This design was run with a modified .lib file in place of the original IHP SG13G2 PDK's. Gate delays, capacitances and power were changed (see the excerpt below), so these are not the results of the original IHP SG13G2. The PDK's .lef, .gds and wire RC files are unchanged.

<file path="src/rtl/tap_unpacker.sv">
// rtl/tap_unpacker.sv - unpacks a packed coefficient word into a ready/valid stream of single taps
module tap_unpacker #(
    parameter int TAPW  = 16,
    parameter int NTAPS = 4,
    localparam int IDXW = (NTAPS > 1) ? $clog2(NTAPS) : 1
) (
    input  logic                  clk,
    input  logic                  reset,
    input  logic [TAPW*NTAPS-1:0] allTaps,
    input  logic [7:0]            tapnum,
    input  logic                  tapsValid,
    output logic [TAPW-1:0]       coefOut,
    output logic [IDXW-1:0]       coefIdx,
    output logic [7:0]            coefBank,
    output logic                  coefValid,
    input  logic                  coefReady,
    output logic                  busy,
    output logic                  done,
    output logic                  overrun
);

    typedef enum logic [1:0] {
        S_IDLE = 2'd0,
        S_SEND = 2'd1,
        S_DONE = 2'd2
    } state_t;

    state_t                  state;
    state_t                  state_nxt;
    logic [TAPW*NTAPS-1:0]   shadow;
    logic [7:0]              bank;
    logic [IDXW-1:0]         idx;
    logic                    over_q;
    logic [TAPW-1:0]         taps [NTAPS];
    logic                    xfer;
    logic                    last;

    for (genvar g = 0; g < NTAPS; g++) begin : g_taps
        assign taps[g] = shadow[TAPW*g +: TAPW];
    end

    assign xfer = (state == S_SEND) && coefReady;
    assign last = (idx == IDXW'(NTAPS - 1));

    always_ff @(posedge clk) begin
        if (reset) begin
            state <= S_IDLE;
        end else begin
            state <= state_nxt;
        end
    end

    always_comb begin
        state_nxt = state;
        case (state)
            S_IDLE:  if (tapsValid) state_nxt = S_SEND;
            S_SEND:  if (xfer && last) state_nxt = S_DONE;
            S_DONE:  state_nxt = S_IDLE;
            default: state_nxt = S_IDLE;
        endcase
    end

    // A strobe outside IDLE never touches the shadow copy; it only flags the loss.
    always_ff @(posedge clk) begin
        if (reset) begin
            shadow <= '0;
            bank   <= '0;
            idx    <= '0;
            over_q <= 1'b0;
        end else begin
            if (state == S_IDLE && tapsValid) begin
                shadow <= allTaps;
                bank   <= tapnum;
                idx    <= '0;
                over_q <= 1'b0;
            end else if (tapsValid) begin
                over_q <= 1'b1;
            end
            if (xfer && !last) begin
                idx <= idx + 1'b1;
            end
        end
    end

    always_comb begin
        coefValid = (state == S_SEND);
        busy      = (state == S_SEND);
        done      = (state == S_DONE);
        coefOut   = taps[idx];
        coefIdx   = idx;
        coefBank  = bank;
        overrun   = over_q;
    end

endmodule

</file>
<file path="config.mk">
export PLATFORM = ihp-sg13g2
export DESIGN_NAME = tap_unpacker
export DESIGN_NICKNAME = d
export VERILOG_FILES = /design/src/rtl/tap_unpacker.sv
export SDC_FILE = /design/constraint.sdc
export NUM_CORES = 1
export LEC_CHECK = 0
export BUFFER_PORTS_ARGS = -buffer_cell sg13g2_buf_1
export CAP_MARGIN = 20
export CORE_MARGIN = 18
export CORE_UTILIZATION = 30
export DETAILED_ROUTE_END_ITERATION = 8
export GPL_TIMING_DRIVEN = 1
export LIB_FILES = /design/modified/sg13g2_stdcell_typ_1p20V_25C.lib
export PLACE_DENSITY_LB_ADDON = 0.05
export SYNTH_ARGS = -nofsm -noshare
export SYNTH_HDL_FRONTEND = slang
export SYNTH_SLANG_ARGS = --single-unit
</file>
<file path="constraint.sdc">
create_clock -name clk -period 1.4 [get_ports clk]
set_input_delay 0.35 -clock clk [delete_from_list [all_inputs] [get_ports clk]]
set_output_delay 0.35 -clock clk [all_outputs]
set_load 0.05 [all_outputs]
</file>
<file path="ihp-sg13g2_excerpts/config.mk">
# Some lines of ihp-sg13g2/config.mk
# A value set with ?= is a default, which the design's own settings replace.
export DONT_USE_CELLS += \
sg13g2_lgcp_1 \
sg13g2_sighold \
sg13g2_slgcp_1 \
sg13g2_dfrbp_2
export CORE_MARGIN ?= 17.5
export PLACE_DENSITY ?= 0.65
export MIN_ROUTING_LAYER    ?= Metal2
export MAX_ROUTING_LAYER    ?= Metal5
</file>
<file path="ihp-sg13g2_excerpts/tech.lef">
# Some lines of ihp-sg13g2/lef/sg13g2_tech.lef
LAYER Metal2
  TYPE ROUTING ;
  DIRECTION VERTICAL ;
  PITCH 0.48 ;
  WIDTH 0.20 ;
END Metal2
LAYER Metal3
  TYPE ROUTING ;
  DIRECTION HORIZONTAL ;
  PITCH 0.42 ;
  WIDTH 0.20 ;
END Metal3
LAYER Metal4
  TYPE ROUTING ;
  DIRECTION VERTICAL ;
  PITCH 0.48 ;
  WIDTH 0.20 ;
END Metal4
LAYER Metal5
  TYPE ROUTING ;
  DIRECTION HORIZONTAL ;
  PITCH 0.42 ;
  WIDTH 0.20 ;
END Metal5
# Some lines of ihp-sg13g2/lef/sg13g2_stdcell.lef
SITE CoreSite
  CLASS CORE ;
  SIZE 0.48 BY 3.78 ;
END CoreSite
</file>
<file path="ihp-sg13g2_excerpts/setRC.tcl">
# Some lines of ihp-sg13g2/setRC.tcl
# Resistance in kohm and capacitance in pF, per um of wire. Final timing uses extracted values instead.
set_layer_rc -layer Metal2 -resistance 2.53519E-03 -capacitance 1.69121E-04
set_layer_rc -layer Metal3 -resistance 1.54329E-03 -capacitance 1.82832E-04
set_layer_rc -layer Metal4 -resistance 6.31424E-04 -capacitance 1.66454E-04
set_layer_rc -layer Metal5 -resistance 6.84051E-04 -capacitance 8.57431E-05
set_wire_rc -signal -resistance 2.07259E-03 -capacitance 1.73072E-04
set_wire_rc -clock -resistance 2.48603E-03 -capacitance 1.44812E-04
</file>
<file path="ihp-sg13g2_excerpts/modified/cells.lib">
/* modified .lib: these are not the original PDK's values */
/* An excerpt, not the whole library; the values are the modified ones that the flow read. It holds,
   for a selection of cell families, the type with the most total area after synthesis (run 1). It
   also covers part of the worst setup path after synthesis (run 1). Some of that path's arcs have
   their delay table, with only the index points near the path's slews and loads. Where several
   tables fit an arc's edges, the slowest sets its delay; tables that set no delay on this path are
   left out. Further tables are examples, with their first few index points only. Other cells,
   attributes and tables are omitted. */
/* /design/modified/sg13g2_stdcell_typ_1p20V_25C.lib (modified) */
library (sg13g2_stdcell_typ_1p20V_25C) {
  delay_model : table_lookup;
  capacitive_load_unit (1,pf);
  leakage_power_unit : "1pW";
  time_unit : "1ns";
  voltage_unit : "1V";
  input_threshold_pct_fall : 50;
  input_threshold_pct_rise : 50;
  nom_voltage : 1.2;
  output_threshold_pct_fall : 50;
  output_threshold_pct_rise : 50;
  slew_lower_threshold_pct_fall : 20;
  slew_lower_threshold_pct_rise : 20;
  slew_upper_threshold_pct_fall : 80;
  slew_upper_threshold_pct_rise : 80;
  power_lut_template (POWER_7x7ds1) {
    variable_1 : input_transition_time;
    variable_2 : total_output_net_capacitance;
  }
  lu_table_template (TIMING_DELAY_7x7ds1) {
    variable_1 : input_net_transition;
    variable_2 : total_output_net_capacitance;
  }
  power_lut_template (passive_POWER_7x1ds1) {
    variable_1 : input_transition_time;
  }
  cell (sg13g2_a21oi_1) {
    area : 9.072;
    cell_leakage_power : 138.517;
    pin (Y) {
      direction : "output";
      function : "!((A1*A2)+B1)";
      timing () {
        related_pin : "A1";
        timing_sense : negative_unate;
        timing_type : combinational;
        cell_rise (TIMING_DELAY_7x7ds1) {
          index_1 ("0.0186, 0.0966, 0.174");
          index_2 ("0.001, 0.0234");
          values ( \
            "0.0511321, 0.194786", \
            "0.0791861, 0.230167", \
            "0.0945429, 0.259913" \
          );
        }
      }
    }
    pin (A1) {
      direction : "input";
      capacitance : 0.00271253;
      rise_capacitance : 0.00268733;
      fall_capacitance : 0.00273773;
    }
    pin (A2) {
      direction : "input";
      capacitance : 0.00274454;
      rise_capacitance : 0.00278624;
      fall_capacitance : 0.00270284;
    }
    pin (B1) {
      direction : "input";
      capacitance : 0.00259046;
      rise_capacitance : 0.00265392;
      fall_capacitance : 0.00252701;
    }
  }
  cell (sg13g2_buf_2) {
    area : 9.072;
    cell_leakage_power : 403.03;
    pin (X) {
      direction : "output";
      function : "A";
      timing () {
        related_pin : "A";
        timing_sense : positive_unate;
        timing_type : combinational;
        cell_rise (TIMING_DELAY_7x7ds1) {
          index_1 ("0.3294, 0.6408, 1.263");
          index_2 ("0.078, 0.1296");
          values ( \
            "0.259149, 0.327141", \
            "0.31385, 0.381162", \
            "0.391317, 0.458175" \
          );
        }
      }
    }
    pin (A) {
      direction : "input";
      capacitance : 0.00240972;
      rise_capacitance : 0.00244996;
      fall_capacitance : 0.00236948;
    }
  }
  cell (sg13g2_dfrbpq_1) {
    area : 48.9888;
    cell_leakage_power : 510.516;
    pin (Q) {
      direction : "output";
      function : "IQ";
      timing () {
        related_pin : "CLK";
        timing_sense : non_unate;
        timing_type : rising_edge;
        cell_rise (TIMING_DELAY_7x7ds1) {
          index_1 ("0.0186, 0.0966, 0.174");
          index_2 ("0.0234, 0.039, 0.0648, 0.108");
          values ( \
            "0.350058, 0.418498, 0.532052, 0.720929", \
            "0.410329, 0.478952, 0.591941, 0.780942", \
            "0.450695, 0.5193, 0.632272, 0.821214" \
          );
        }
      }
    }
    pin (CLK) {
      direction : "input";
      capacitance : 0.00210496;
      rise_capacitance : 0.00225671;
      fall_capacitance : 0.00192791;
      internal_power () {
        rise_power (passive_POWER_7x1ds1) {
          index_1 ("0.0186, 0.0966, 0.174");
          values ( \
            "0.00762229, 0.00735574, 0.00737396" \
          );
        }
      }
    }
    pin (D) {
      direction : "input";
      capacitance : 0.00107891;
      rise_capacitance : 0.00107124;
      fall_capacitance : 0.00108659;
    }
    pin (RESET_B) {
      direction : "input";
      capacitance : 0.00386586;
      rise_capacitance : 0.00387341;
      fall_capacitance : 0.00385957;
    }
    ff (IQ,IQN) {
      clear : "RESET_B'";
      clocked_on : "CLK";
      next_state : "D";
    }
  }
  cell (sg13g2_inv_1) {
    area : 5.4432;
    cell_leakage_power : 105.845;
    pin (Y) {
      direction : "output";
      function : "!(A)";
      timing () {
        related_pin : "A";
        timing_sense : negative_unate;
        timing_type : combinational;
        cell_rise (TIMING_DELAY_7x7ds1) {
          index_1 ("0.0186, 0.0966");
          index_2 ("0.001, 0.0234");
          values ( \
            "0.0185082, 0.0764072", \
            "0.0358501, 0.114641" \
          );
        }
      }
    }
    pin (A) {
      direction : "input";
      capacitance : 0.00220794;
      rise_capacitance : 0.00224778;
      fall_capacitance : 0.0021681;
    }
  }
  cell (sg13g2_mux4_1) {
    area : 38.1024;
    cell_leakage_power : 916.001;
    pin (X) {
      direction : "output";
      function : "(A0*(!S0*!S1))+(A1*(S0*!S1))+(A2*(!S0*S1))+(A3*(S0*S1))";
      timing () {
        related_pin : "S0";
        timing_sense : negative_unate;
        timing_type : combinational;
        when : "(A2 * !A3 * S1)";
        cell_fall (TIMING_DELAY_7x7ds1) {
          index_1 ("0.0966, 0.174, 0.3294, 0.6408");
          index_2 ("0.039, 0.0648");
          values ( \
            "0.341342, 0.399399", \
            "0.365084, 0.423314", \
            "0.400422, 0.458635", \
            "0.453852, 0.511907" \
          );
        }
      }
    }
    pin (A0) {
      direction : "input";
      capacitance : 0.0026711;
      rise_capacitance : 0.00271284;
      fall_capacitance : 0.00262936;
    }
    pin (A1) {
      direction : "input";
      capacitance : 0.00264935;
      rise_capacitance : 0.00268853;
      fall_capacitance : 0.00261018;
    }
    pin (A2) {
      direction : "input";
      capacitance : 0.00266981;
      rise_capacitance : 0.00270989;
      fall_capacitance : 0.00262973;
    }
    pin (A3) {
      direction : "input";
      capacitance : 0.0027291;
      rise_capacitance : 0.00276805;
      fall_capacitance : 0.00269013;
    }
    pin (S0) {
      direction : "input";
      capacitance : 0.00791883;
      rise_capacitance : 0.00943743;
      fall_capacitance : 0.00640022;
    }
    pin (S1) {
      direction : "input";
      capacitance : 0.00481733;
      rise_capacitance : 0.00487037;
      fall_capacitance : 0.00476429;
    }
  }
  cell (sg13g2_nand4_1) {
    area : 10.8864;
    cell_leakage_power : 107.139;
    pin (Y) {
      direction : "output";
      function : "!(A*B*C*D)";
      timing () {
        related_pin : "A";
        timing_sense : negative_unate;
        timing_type : combinational;
        cell_rise (TIMING_DELAY_7x7ds1) {
          index_1 ("0.0186, 0.0966");
          index_2 ("0.001, 0.0234, 0.039");
          values ( \
            "0.0272544, 0.0907524, 0.133989", \
            "0.0525253, 0.133998, 0.17854" \
          );
        }
      }
      internal_power () {
        related_pin : "D";
        rise_power (POWER_7x7ds1) {
          index_1 ("0.0186, 0.0966");
          index_2 ("0.001, 0.0234");
          values ( \
            "0.0021097, 0.00207582", \
            "0.00192694, 0.00200062" \
          );
        }
      }
    }
    pin (A) {
      direction : "input";
      capacitance : 0.00200972;
      rise_capacitance : 0.00203173;
      fall_capacitance : 0.00198771;
    }
    pin (B) {
      direction : "input";
      capacitance : 0.00210724;
      rise_capacitance : 0.00217489;
      fall_capacitance : 0.00203958;
    }
    pin (C) {
      direction : "input";
      capacitance : 0.00212035;
      rise_capacitance : 0.00219689;
      fall_capacitance : 0.0020438;
    }
    pin (D) {
      direction : "input";
      capacitance : 0.00209954;
      rise_capacitance : 0.00218489;
      fall_capacitance : 0.00201419;
    }
  }
  cell (sg13g2_nor2b_1) {
    area : 9.072;
    cell_leakage_power : 162.823;
    pin (Y) {
      direction : "output";
      function : "!(A+!B_N)";
      timing () {
        related_pin : "A";
        timing_sense : negative_unate;
        timing_type : combinational;
        cell_rise (TIMING_DELAY_7x7ds1) {
          index_1 ("0.0186, 0.0966");
          index_2 ("0.001, 0.0234, 0.039");
          values ( \
            "0.0300237, 0.142875, 0.219518", \
            "0.049516, 0.172856, 0.249597" \
          );
        }
      }
    }
    pin (A) {
      direction : "input";
      capacitance : 0.00257266;
      rise_capacitance : 0.00263769;
      fall_capacitance : 0.00250763;
    }
    pin (B_N) {
      direction : "input";
      capacitance : 0.00199402;
      rise_capacitance : 0.00202059;
      fall_capacitance : 0.00196745;
    }
  }
  cell (sg13g2_o21ai_1) {
    area : 9.072;
    cell_leakage_power : 206.423;
    pin (Y) {
      direction : "output";
      function : "!((A1+A2)*B1)";
      timing () {
        related_pin : "A1";
        timing_sense : negative_unate;
        timing_type : combinational;
        cell_rise (TIMING_DELAY_7x7ds1) {
          index_1 ("0.0186, 0.0966, 0.174");
          index_2 ("0.001, 0.0234, 0.039");
          values ( \
            "0.0621626, 0.207973, 0.307815", \
            "0.0886739, 0.23811, 0.338215", \
            "0.105912, 0.263901, 0.364373" \
          );
        }
      }
      internal_power () {
        related_pin : "B1";
        rise_power (POWER_7x7ds1) {
          index_1 ("0.0186, 0.0966, 0.174");
          index_2 ("0.001, 0.0234, 0.039");
          values ( \
            "0.00167436, 0.0021821, 0.00217457", \
            "0.00152273, 0.00194875, 0.00198728", \
            "0.00166932, 0.00180573, 0.00194054" \
          );
        }
      }
    }
    pin (A1) {
      direction : "input";
      capacitance : 0.00293325;
      rise_capacitance : 0.00301384;
      fall_capacitance : 0.00285266;
    }
    pin (A2) {
      direction : "input";
      capacitance : 0.00290632;
      rise_capacitance : 0.00306896;
      fall_capacitance : 0.00274368;
    }
    pin (B1) {
      direction : "input";
      capacitance : 0.00279238;
      rise_capacitance : 0.00287067;
      fall_capacitance : 0.00271409;
    }
  }
  cell (sg13g2_or3_1) {
    area : 12.7008;
    cell_leakage_power : 158.5;
    pin (X) {
      direction : "output";
      function : "(A+B+C)";
      timing () {
        related_pin : "A";
        timing_sense : positive_unate;
        timing_type : combinational;
        cell_rise (TIMING_DELAY_7x7ds1) {
          index_1 ("0.0186, 0.0966, 0.174");
          index_2 ("0.001, 0.0234, 0.039");
          values ( \
            "0.0897334, 0.183754, 0.244511", \
            "0.146564, 0.241133, 0.301834", \
            "0.185202, 0.281289, 0.341937" \
          );
        }
      }
    }
    pin (A) {
      direction : "input";
      capacitance : 0.00223104;
      rise_capacitance : 0.00224014;
      fall_capacitance : 0.00222195;
    }
    pin (B) {
      direction : "input";
      capacitance : 0.00217376;
      rise_capacitance : 0.00220537;
      fall_capacitance : 0.00214216;
    }
    pin (C) {
      direction : "input";
      capacitance : 0.00206665;
      rise_capacitance : 0.00214948;
      fall_capacitance : 0.00198383;
    }
  }
  cell (sg13g2_tiehi) {
    area : 7.2576;
    cell_leakage_power : 109.164;
    pin (L_HI) {
      direction : "output";
      function : "1";
    }
  }
}
</file>
The following results are with the modified .lib, not the original.
After elaboration in Yosys (flattened, before gate mapping)
Cells that the tools add are included.
- add/subtract/negate cells: 1
- order comparisons: 1
- eq/ne operators: 5
- muxes and demuxes: 8
- bitwise gates (word level): 1
- reductions and logical operators: 9
- operators with widths (cell ; count):
    $bmux 16 s2 ; 1
    $mux 16 ; 2
    $mux 2 ; 4
    $eq 2x2->1 const B ; 2
    $logic_and 1x1->1 ; 4
    $pmux 2 s2 ; 1
    $ge 3x3->1 const B ; 1
    $not 2->3 ; 1
    $add 2x1->2 const B ; 1
    $eq 2x1->1 const B ; 1
    $logic_not 2->1 ; 1
    $ne 2x1->1 const B ; 1
    $ne 2x2->1 const B ; 1
    $reduce_and 2->1 ; 1
    $reduce_bool 2->1 ; 1
    $reduce_or 2->1 ; 1
    $logic_not 1->1 ; 1
- register bits: 77
- input bits: 76
- output and inout port bits: 30
- word-level logic and storage cells: 30

Logic depth before layout (Yosys ltp)
Gate-level depths: netlist (run 1).
- depth after elaboration: 5
- mapped depth: 5
- depth with buffers taken out: 3

Least setup slack after synthesis (run 1)
No wires, ideal clock.
- kind: register -> output
- start: reg idx[0] (netlist: coefIdx[0])
- end: out coefOut[10]
- arrival time: 1148 ps
- required time: 1050 ps
- path slack: -98 ps
- cell stages (with the launch flop): 3
- buffers on the path: 1
- cells stage by stage: dfrbpq_1 buf_2 mux4_1
- word-level cells in the longest chain between the ends: 4
- RTL lines (what ; line ; source):
    from (decl) ; 32 ; logic [IDXW-1:0] idx;
    from (signal assigned) ; 80 ; idx <= idx + 1'b1;
    $not 2->3 (not written as such) ; 89 ; coefOut = taps[idx];
    $bmux 16 s2 ; 89 ;
    $mux 16 (not written as such) (2 in series) ; 89 ;
    to (decl) ; 12 ; output logic [TAPW-1:0] coefOut,
No other way between the ends. The select of a mux whose other input is x is not followed.

Worst setup path in the final report (run 1)
- start: reg idx[0] (netlist: coefIdx[0])
- end: out coefOut[9]
Same word-level chain as after synthesis.

Use of the excerpt's cells after synthesis (run 1)
- instances and area (cell type ; count ; area (sq um)):
    dfrbpq_1 ; 77 ; 3772.1
    nand4_1 ; 73 ; 794.7
    o21ai_1 ; 77 ; 698.5
    a21oi_1 ; 74 ; 671.3
    mux4_1 ; 16 ; 609.6
    buf_2 ; 31 ; 281.2
    nor2b_1 ; 3 ; 27.2
    inv_1 ; 4 ; 21.8
    or3_1 ; 1 ; 12.7
    tiehi ; 1 ; 7.3
    other types (10) ; 31 ; 415.5
    total ; 388 ; 7312.0

Cell delays on the worst setup path before layout (run 1)
No wires, ideal clock.
- kind: register -> output
- clock arrival at the launching flip-flop: 0.0000 ns
- arcs (cell type ; arc ; edges ; input transition (ns) ; fanout ; load capacitance (pF) ; cell delay (ns)):
    dfrbpq_1 ; CLK->Q ; rise->rise ; 0.0000 ; 3 ; 0.0560 ; 0.4790
    buf_2 ; A->X ; rise->rise ; 0.3693 ; 10 ; 0.0871 ; 0.2782
    mux4_1 ; S0->X ; rise->fall ; 0.1782 ; 1 ; 0.0500 ; 0.3909
- arrival time: 1.1480 ns
- required time: 1.0500 ns
- path slack: -0.0980 ns

The following results are with the modified .lib, not the original.
==> impl_summary.md, run 1 <==
Routing
The via count normalized by instance count is 5.94. For this block, the initial DRC count from the detailed router was 170. Dividing the detail-routed wire length by the instance count gives 31.4 um. The post-detailed-route count of antenna-violating nets is 0. The count of unresolved DRC violations after routing is 0. The total wire length after detailed routing is 19700 um. The first TritonRoute pass finished after 4 iterations. The total via count after detailed routing is 3726.

Yosys
The share of synthesized area in the top cell type comes to 0.516. The cell count after synthesis is 388. For this run, the number of Yosys warnings is 1. Averaged over all synthesized cells, the footprint is 18.8 um2. The number of different library cells in the post-synthesis netlist is 20. The biggest area contributor in the post-synthesis netlist is sg13g2_dfrbpq_1. The synthesized design contains 77 register bits. By area the synthesized netlist is led by sg13g2_dfrbpq_1 52%, sg13g2_nand4_1 11%, sg13g2_o21ai_1 9.6%. The post-synthesis instance area is 7310 um2. Of the synthesized area, sequential elements account for 0.516.

Power and ir drop
The internal power consumption is 4.16 mW. The static power due to leakage is 1740 nW. The clock share of power is 0.462. The share of total power dissipated in combinational logic is 0.114. The power density over cell area is 528 nW/um2. VDD sags by at most 10500 uV. The switching part of the total is 0.202. In this run the power spent charging and discharging nets is 1.06 mW. Of the total power, registers draw 0.423.

Floorplanning
Row generation in the floorplan step produced 41 rows. The core footprint is 24100 um2. In this run the vertical extent of the chip is 192 um.

The starting density of the core is 0.303. The I/O pin count is 106. The die covers 36900 um2. The tapcell count is 0. The die boundary width is 192 um.

STA
The total count of max-transition violations in the final report is 0. The worst hold-check slack is 272 ps. Across the routed clock network, the largest skew measured is 3.41 ps. The share of the cycle needed by the critical path after routing is 1.05. The worst slew slack as a fraction of its limit is 0.913.

At the pin with the least slew margin, the transition time is 218 ps. In the final timing run, aggregate negative setup slack is -519 ps. The count of final hold-check violations was 0.

The max-fanout violation count is 1. The maximum clock frequency is 682 MHz. Setup violations remaining at the end of the flow were counted as 16. Counting I/O delays and the setup requirement, the final critical path takes 1470 ps. Setup repair after global routing could not meet its margin everywhere. After layout, the worst setup slack is -66.3 ps.

Layout
The relative area change from synthesis to final layout is 35.1%. The net count of the finished layout is 702. The share of final-layout standard cells stronger than drive strength 1 is 0.116. The number of cells in the finished layout apart from fillers is 627. The filler cells instantiated in the layout total 1531. Leaving out fill and tap cells, the most frequent cell in the layout is sg13g2_buf_1.

The area of all placed cells without fillers is 9880 um2. The final antenna diode count is 0. Leaving out fill and tap cells, the most frequent cells in the layout are 148 x sg13g2_buf_1, 77 x sg13g2_o21ai_1, 77 x sg13g2_tiehi, 74 x sg13g2_a21oi_1, 74 x sg13g2_dfrbpq_1.

Worst setup path
The arrival time of data at the critical path endpoint is 1120 ps. The largest fanout of any net on the critical path is 7. The worst register-to-register path has a depth of 5. STA classifies the critical path endpoint as a primary output. The category of the critical setup timing path is flop to primary output. STA puts the critical path data required time at 1050 ps. STA classifies the critical path startpoint as a flop.

Clock tree
The CTS root buffer is sg13g2_buf_8. The total of hold buffers inserted after clock tree synthesis is 0. TritonCTS built the clock tree.

The number of H-tree levels is 4. The source-to-sink clock delay at the later pin of the worst-skew pair is 270 ps. The clock net in this run drives a total of 77 sinks. The clock edge transition at the registers on the reported setup and hold paths is 20 ps. The maximum buffer depth of the clock tree is 2. The number of clock buffers inserted by TritonCTS is 17.

Status
The final reports fail on max-fanout violations, negative setup slack. The flow ran to the end, but the final reports show violations.

Global routing
The global-route wire length before repair is 29900 um. The pin count of the biggest net entering global routing is 17. The total routing usage reported by global routing is 0.0744. The initial antenna violation count is 0.

After global routing the overflow that remains totals 0. The number of global-route vias before repair is 4131.

Hold path
The depth of the worst hold-timing path is 3. The class of the most critical hold timing path is input port to flop.

Place
The area after detailed placement is 9070 um2. At the end of routability-driven placement, the weighted congestion stood at 0.540. The number of placed instances, taps included, is 606. The count of buffers added on input and output ports is 105.

The HPWL after detailed placement is 15900 um.

Run
Max-cap violations in this run came to 0.
-- metrics by stage --
stage	total power, mW	util	worst slack, ps
2_1_floorplan	2.57	-	36.0
3_3_place_gp	2.82	0.376	90.5
3_5_place_dp	2.82	0.376	80.7
4_1_cts	5.26	0.410	-107
5_1_grt	5.42	0.410	-130
6_report	5.21	0.410	-66.3
-- power groups by stage --
stage | clock network (mW) | logic (mW) | registers (mW)
after floorplan | 0 | 0.337 | 2.23
after global placement | 0 | 0.595 | 2.22
after detailed placement | 0 | 0.595 | 2.23
after CTS | 2.45 | 0.601 | 2.21
after global routing | 2.54 | 0.660 | 2.22
final | 2.41 | 0.596 | 2.21
-- path summary, 6_finish.rpt --
path	from	endpoint	slack, ps
worst max-delay path	coefIdx[0]	coefOut[9]	-70
worst min-delay path	allTaps[47]	shadow[47]	270
worst max register to register	state[0]	shadow[44]	180
worst min register to register	overrun	overrun	430
-- area by class of cell --
cell class	count	area, um2	area share
inverter	5	34.5	0.00349
timing repair buffer	197	1860	0.188
sequential	77	3780	0.382
clock buffer	17	749	0.0758
clock inverter	3	16.3	0.00165
tie	77	559	0.0566
multi-input combinational	251	2880	0.292
-- repair_timing --
action	CTS	global route
gates cloned	0	0
resized for setup	8	3
setup endpoints to repair	20	18
setup buffers	1	0
-- sequential cells by signal (all words and copies together), names as in the netlist --
register,count
shadow,64
state,2
coefBank,8
coefIdx,2
overrun,1
-- Yosys cell counts --
library cell / count
sg13g2_dfrbpq_1: 77
sg13g2_o21ai_1: 77
sg13g2_a21oi_1: 74
sg13g2_nand4_1: 73
sg13g2_buf_2: 31
sg13g2_mux4_1: 16
sg13g2_buf_1: 12
sg13g2_buf_8: 10
sg13g2_inv_1: 4
sg13g2_nor2b_1: 3
sg13g2_nor2_1: 2
sg13g2_buf_4: 1
sg13g2_inv_4: 1
sg13g2_nand2_1: 1
sg13g2_nand2b_2: 1
sg13g2_nand3_1: 1
sg13g2_nand3b_1: 1
sg13g2_nor3_1: 1
sg13g2_or3_1: 1
sg13g2_tiehi: 1
-- routing by layer --
| metal | track usage | wire length [um] | vias up |
|---|---|---|---|
| Metal1 | - | - | 1965 |
| Metal2 | 0.168 | 9780 | 1717 |
| Metal3 | 0.133 | 9760 | 44 |
| Metal4 | 0 | 182 | 0 |
| Metal5 | 0 | 0 | - |
-- worst max-delay path, stage by stage, from the launching register on --
cell and delay (ps):
sg13g2_dfrbpq_2 340, sg13g2_buf_8 130, sg13g2_mux4_1 270, sg13g2_buf_8 110
-- logic make-up (layout without fill, tap and decap cells) --
family	count (synthesis)	count (layout)	share of synthesized area
AOI/OAI and AO/OA	151	151	0.187
and+or+nand+nor	84	84	0.123
DFF	77	77	0.516
buffers and inverters	59	222	0.0891
muxes	16	16	0.0834
other	1	77	0.000993
Note: power is estimated with default switching activity, not from simulation.
==> run 2, diff against run 1 <==
--- a/config.mk
+++ b/config.mk
@@ -13,6 +13,7 @@
 export GPL_TIMING_DRIVEN = 1
 export LIB_FILES = /design/modified/sg13g2_stdcell_typ_1p20V_25C.lib
 export PLACE_DENSITY_LB_ADDON = 0.05
+export SETUP_SLACK_MARGIN = 0.4
 export SYNTH_ARGS = -nofsm -noshare
 export SYNTH_HDL_FRONTEND = slang
 export SYNTH_SLANG_ARGS = --single-unit
The following results are with the modified .lib, not the original.
==> run 2 against run 1 <==
  * Final cell count increased by 6.4%
  * Worst setup slack improved by 8.5 ps
  * Register-to-register slack improved by 80 ps
  * Clock-buffer cell count increased by 12
  * Combinational power increased by 41%
  * The run still ends with max-fanout violations, negative setup slack unresolved
  * Worst hold slack got worse by 2.8 ps
  * Critical path depth unchanged
  * Non-clock buffer count increased by 28
  * Die area unchanged
  * Via count increased by 4.7%
  * Sequential share of layout area decreased by 5.8 points
  * Clock power increased by 5%
==> impl_summary.md, run 2 (synthesis gave the netlist of run 1 again) <==
Power and ir drop
The static power due to leakage is 1650 nW (-5.5%). The power density over cell area is 478 nW/um2 (-9.5%). The worst-case vdd ir drop is 7230 uV (-31%). The total power was 5.59 mW (+7.2%).

STA
The final period demand of the worst path came to 1460 ps (-8.54 ps). The share of the cycle needed by the critical path after routing is 1.04 (-0.00610). The worst slew slack as a fraction of its limit came to 0.929 (+0.0155).

The final count of negative-setup-slack endpoints is 15 (-1). The final worst slack was -57.8 ps (+8.54 ps). The total count of max-transition violations in the final report is 0 (unchanged). The count of final hold-check violations was 0 (unchanged). The maximum clock frequency was 686 MHz (+0.59%).

The post-route setup TNS is -397 ps (+122 ps). The max-fanout violation count is 1 (unchanged). The worst-case clock skew is 1.58 ps (-1.83 ps). The actual slew at the worst max-slew pin is 179 ps (-38.8 ps). Setup repair after global routing could not meet its margin everywhere.

Layout
The net count of the finished layout is 730 (+4.0%). The library cell used most frequently in the layout, excluding fill and tap cells, is sg13g2_buf_1. Leaving out fill and tap cells, the most frequent cells in the layout are 140 x sg13g2_buf_1, 77 x sg13g2_o21ai_1, 77 x sg13g2_tiehi, 73 x sg13g2_nand4_1, 71 x sg13g2_a21oi_1. The final antenna diode count is 0 (unchanged). The share of final-layout standard cells stronger than drive strength 1 is 0.204 (+0.0875). The number of flip-flops under the largest register name came to 64 (unchanged). The register with the most flip-flops in the final layout is shadow. The relative area change from synthesis to final layout is 60.1%.

Routing
The total via count after detailed routing is 3900 (+4.7%). The count of TritonRoute iterations in the first routing pass came to 4 (unchanged). The count of unresolved DRC violations after routing is 0 (unchanged). The total wire length after detailed routing is 20400 um (+3.6%). The number of DRC markers after the initial detailed-route iteration is 203 (+19%).

The post-detailed-route count of antenna-violating nets came to 0 (unchanged). The mean routed wirelength per cell is 30.6 um (-2.6%). The via count normalized by instance count was 5.85 (-1.6%).

Clock tree
TritonCTS built the clock tree. The CTS root buffer is sg13g2_buf_8. The maximum buffer depth of the clock tree is 2 (unchanged).

The number of clock buffers inserted by TritonCTS is 17 (unchanged). The count of clock tree sinks came to 77 (unchanged). The number of H-tree levels came to 4 (unchanged).

The source-to-sink clock delay at the later pin of the worst-skew pair is 270 ps (about the same). The clock edge transition at the registers on the reported setup and hold paths is 30 ps (about the same).

Floorplanning
The core footprint is 24100 um2 (unchanged). The die boundary width came to 192 um (unchanged). The vertical extent of the die is 192 um (unchanged). The I/O pin count is 106 (unchanged). The area of the die is 36900 um2 (unchanged). The starting density of the core is 0.303 (unchanged). The tapcell count is 0 (unchanged).

The site row count came to 41 (unchanged).

Global routing
The global-route wire length before repair was 30700 um (+2.7%). The pin count of the biggest net entering global routing is 17 (unchanged). The total routing usage reported by global routing is 0.0764 (+0.00200).

The initial antenna violation count is 0 (unchanged). The leftover overflow at the end of global routing came to 0 (unchanged). The number of global-route vias before repair is 4237 (+2.6%).

Place
The number of I/O port buffers came to 105 (unchanged). The final weighted congestion in routability-driven placement was 0.537 (-0.46%). The HPWL after detailed placement came to 15600 um (-2.0%).

Worst setup path
The type of element launching the critical path is a flop. The data required time of the critical path came to 1050 ps (about the same). The sum of buffers and inverters on the critical path is 2 (unchanged). The launch point of the critical path is coefIdx[0].

The worst reg-to-reg setup slack is 260 ps (+80 ps). The arrival time of data at the critical path endpoint is 1110 ps (about the same). The worst setup path is of the flop to primary output kind.

The worst setup path is captured at a primary output. The launch point of the worst reg-to-reg path is state[1]. The largest fanout of any net on the critical path was 8 (+1). The kind of cell adding the most delay to the critical path is flip-flops. Among all stages on the critical path, the largest delay is contributed by sg13g2_dfrbpq_2. Traced cell by cell, the critical path runs through buf_4 -> mux4_1 -> buf_8. The largest stage delay on the critical path came to 330 ps (about the same).

Status
The checks that failed: max-fanout violations, negative setup slack. The flow ran to the end, but the final reports show violations.

Hold path
The worst hold path begins at allTaps[40]. The class of the most critical hold timing path is input port to flop.

Run
The reported max-cap violation count was 0 (unchanged).
==> run 2: path summary, 6_finish.rpt <==
path | end | cells past startpoint
min reg2reg | shadow[26] | 2
min | shadow[40] | 3
max | coefOut[4] | 3
max reg2reg | shadow[34] | 6
==> run 2: per-layer routing <==
layer / vias to the layer above / track usage / wire length, um
Metal1: 2040 / - / -
Metal3: 53 / 0.135 / 9870
Metal2: 1807 / 0.174 / 10300
Metal5: - / 0 / 0
Metal4: 0 / 0 / 230
==> run 2: area by class of cell <==
type / instances / area (um2)
fillers: 1412 / 12400
flip-flops and latches: 77 / 3800
repair buffers: 225 / 3530
multi-input cells: 251 / 2910
clock buffers: 29 / 836
tie cells: 77 / 559
inverters: 5 / 61.7
clock inverters: 3 / 16.3
==> run 2: timing repair <==
action | 4_1_cts | 5_1_grt
hold endpoints to repair | 0 | 0
pin swaps | 91 | 48
hold buffers | 0 | 0
setup endpoints to repair | 106 | 106
setup buffers | 27 | 10
gates resized for setup | 166 | 21
==> run 2: worst register-to-register path: stages, from the launching register on <==
cell and delay [ps]:
sg13g2_dfrbpq_2 330, sg13g2_nand2b_2 170, sg13g2_buf_8 110, sg13g2_buf_8 80
sg13g2_buf_16 70, sg13g2_o21ai_1 100, sg13g2_a21oi_2 90
==> run 2: power by group <==
part / switching, mW / total (mW) / internal [mW]
registers: 0.0474 / 2.21 / 2.17
clock network: 0.694 / 2.54 / 1.84
logic: 0.387 / 0.840 / 0.453
==> run 2: through the flow <==
stage / cell area, um2 / instances / worst slack [ps] / hold slack (ps) / util
global placement: 9010 / 598 / 155 / 410 / 0.374
detailed placement: 9010 / 598 / 147 / 417 / 0.374
global route: 11700 / 667 / -126 / 261 / 0.486
CTS: 11400 / 657 / -89.2 / 256 / 0.472
floorplan: 7960 / 464 / 138 / 397 / -
finish: 11700 / 667 / -57.8 / 269 / 0.486
==> run 3, diff against run 2 <==
--- a/config.mk
+++ b/config.mk
@@ -12,6 +12,7 @@
 export DETAILED_ROUTE_END_ITERATION = 8
 export GPL_TIMING_DRIVEN = 1
 export LIB_FILES = /design/modified/sg13g2_stdcell_typ_1p20V_25C.lib
+export MAX_ROUTING_LAYER = Metal4
 export PLACE_DENSITY_LB_ADDON = 0.05
 export SETUP_SLACK_MARGIN = 0.4
 export SYNTH_ARGS = -nofsm -noshare
The following results are with the modified .lib, not the original.
==> run 3 against run 2 <==
  * The run still ends with max-fanout violations, negative setup slack unresolved
  * Worst hold slack about the same
  * First-iteration DRC count decreased by 16%
  * Global-route usage increased by 3.0 points
  * Non-clock buffer count unchanged
  * Clock skew about the same
  * Via count decreased by 1.3%
  * Combinational power decreased by 0.7%
  * Maximum frequency about the same
  * Total power about the same
  * Die area unchanged
  * Register-to-register slack about the same
  * Final cell count unchanged
  * Highest routed layer unchanged
==> impl_summary.md, run 3 (synthesis gave the netlist of run 1 again) <==
Status
The flow ran to the end, but the final reports show violations. The checks that failed: max-fanout violations, negative setup slack.

Worst setup path
On the critical path, the stage with the largest delay is an instance of sg13g2_dfrbpq_2. The largest fanout of any net on the critical path is 8 (unchanged). The sum of buffers and inverters on the critical path is 2 (unchanged). STA classifies the critical path endpoint as a primary output. The type of element launching the critical path is a flop. The data required time of the critical path is 1050 ps (about the same). The largest stage delay on the critical path is 330 ps (about the same). Walking the worst path, the cells encountered are buf_4 -> mux4_1 -> buf_8. The arrival time of data at the critical path endpoint is 1110 ps (about the same). The kind of cell adding the most delay to the critical path is flip-flops. The worst setup path is of the flop to primary output kind.

Routing
The total via count after detailed routing came to 3848 (-1.3%). The via count normalized by instance count came to 5.77 (-1.3%). The post-detailed-route count of antenna-violating nets is 0 (unchanged).

The number of DRC markers after the initial detailed-route iteration came to 171 (-16%). The mean routed wirelength per cell is 30.5 um (-0.29%). The total wire length after detailed routing was 20400 um (-0.29%). The count of TritonRoute iterations in the first routing pass came to 4 (unchanged).

The count of unresolved DRC violations after routing is 0 (unchanged).

STA
The worst-case clock skew is 1.55 ps (-0.0305 ps). The count of final hold-check violations is 0 (unchanged). The post-route setup TNS is -389 ps (+8.08 ps). The final period demand of the worst path is 1460 ps (-0.472 ps).

The maximum clock frequency came to 686 MHz (about the same). The final count of negative-setup-slack endpoints is 15 (unchanged). The max-fanout violation count is 1 (unchanged).

The worst slew slack as a fraction of its limit is 0.928 (about the same). The actual slew at the worst max-slew pin is 179 ps (+0.287 ps). The total count of max-transition violations in the final report is 0 (unchanged). The final worst slack came to -57.3 ps (+0.472 ps). Setup repair after global routing could not meet its margin everywhere. The share of the cycle needed by the critical path after routing is 1.04 (about the same).

Power and ir drop
The power density over cell area came to 478 nW/um2 (+0.15%). The total power is 5.59 mW (about the same). The static power due to leakage is 1650 nW (about the same). The worst-case vdd ir drop is 7240 uV (+0.21%).

Clock tree
TritonCTS built the clock tree. The total of hold buffers inserted after clock tree synthesis is 0 (unchanged). The number of clock buffers inserted by TritonCTS is 17 (unchanged). The source-to-sink clock delay at the later pin of the worst-skew pair is 270 ps (about the same). The CTS root buffer is sg13g2_buf_8. The clock edge transition at the registers on the reported setup and hold paths is 30 ps (about the same). The number of H-tree levels came to 4 (unchanged). The count of clock tree sinks is 77 (unchanged). The maximum buffer depth of the clock tree is 2 (unchanged).

Place
The final weighted congestion in routability-driven placement is 0.672 (+25%). The pre-CTS worst setup slack is 147 ps (unchanged). The HPWL after detailed placement is 15600 um (unchanged). The number of I/O port buffers is 105 (unchanged).

Layout
The fill cell total of the finished layout is 1412 (unchanged). The share of final-layout standard cells stronger than drive strength 1 is 0.204 (unchanged). The register with the highest flop count is shadow.

The number of flip-flops under the largest register name is 64 (unchanged). The final antenna diode count was 0 (unchanged). The library cell used most frequently in the layout, excluding fill and tap cells, is sg13g2_buf_1. The utilization after layout is 0.485 (-0.000903).

The net count of the finished layout is 730 (unchanged). In the layout the commonest cells are 140 x sg13g2_buf_1, 77 x sg13g2_o21ai_1, 77 x sg13g2_tiehi, 73 x sg13g2_nand4_1, 71 x sg13g2_a21oi_1. Compared with the post-synthesis result, the final layout area differs by 59.8%.

Global routing
The global-route wire length before repair is 30700 um (+0.12%). The total routing usage reported by global routing is 0.106 (+0.0296). The number of global-route vias before repair is 4268 (+0.73%). The initial antenna violation count was 0 (unchanged). The pin count of the biggest net entering global routing was 17 (unchanged). The leftover overflow at the end of global routing is 0 (unchanged).

Floorplanning
The site row count was 41 (unchanged). The starting density of the core was 0.303 (unchanged). The tapcell count is 0 (unchanged). The core footprint is 24100 um2 (unchanged).

The area of the die was 36900 um2 (unchanged). The die boundary width is 192 um (unchanged). The I/O pin count is 106 (unchanged). The vertical extent of the die is 192 um (unchanged).

Hold path
The path class of the tightest hold or removal check is input port to flop.

Run
The reported max-cap violation count is 0 (unchanged).
==> run 3: changes by cell type in the layout (fill, tap and decap cells not counted) <==
cell	before	now
sg13g2_buf_8	60	61
sg13g2_buf_16	39	38
==> run 3: metrics by stage <==
stage | cell area, um2 | std cells | hold slack (ps)
6_report | 11700 | 667 | 269
5_1_grt | 11700 | 667 | 260
4_1_cts | 11400 | 657 | 256
3_5_place_dp | 9010 | 598 | 417
3_3_place_gp | 9010 | 598 | 410
2_1_floorplan | 7960 | 464 | 397
==> run 3: power breakdown <==
part	total, mW	internal, mW	switching (mW)
combinational	0.834	0.449	0.385
clock	2.54	1.84	0.699
sequential	2.21	2.17	0.0465
==> run 3: worst paths after layout <==
kind	slack [ps]	from	end	cells after the start
worst max-delay path	-60	coefIdx[0]	coefOut[4]	3
worst min-delay path	270	allTaps[40]	shadow[40]	3
worst max register to register	260	state[1]	shadow[34]	6
worst min register to register	420	shadow[26]	shadow[26]	2
==> run 3: timing repair <==
action / 4_1_cts / 5_1_grt
gates resized for setup: 166 / 20
setup buffers: 27 / 10
setup endpoints to repair: 106 / 106
pin swaps: 91 / 48
==> run 3: metal layers <==
layer   vias up  global-route usage  wire length (um)
Metal5        -                   -                 0
Metal4        0                   0               157
Metal2     1761               0.176             10500
Metal3       47               0.134              9740
Metal1     2040                   -                 -
==> run 3: worst min-delay path, cell delays in order <==
cell and delay (ps):
sg13g2_buf_1 50, sg13g2_nand4_1 30, sg13g2_a21oi_1 50
==> run 3: final cells by class <==
class / count / area [um2] / share of cell area
clock buffers: 29 / 836 / 0.0716
clock inverters: 3 / 16.3 / 0.00140
inverters: 5 / 61.7 / 0.00528
multi-input cells: 251 / 2910 / 0.249
flip-flops and latches: 77 / 3800 / 0.325
tie cells: 77 / 559 / 0.0478
repair buffers: 225 / 3510 / 0.300
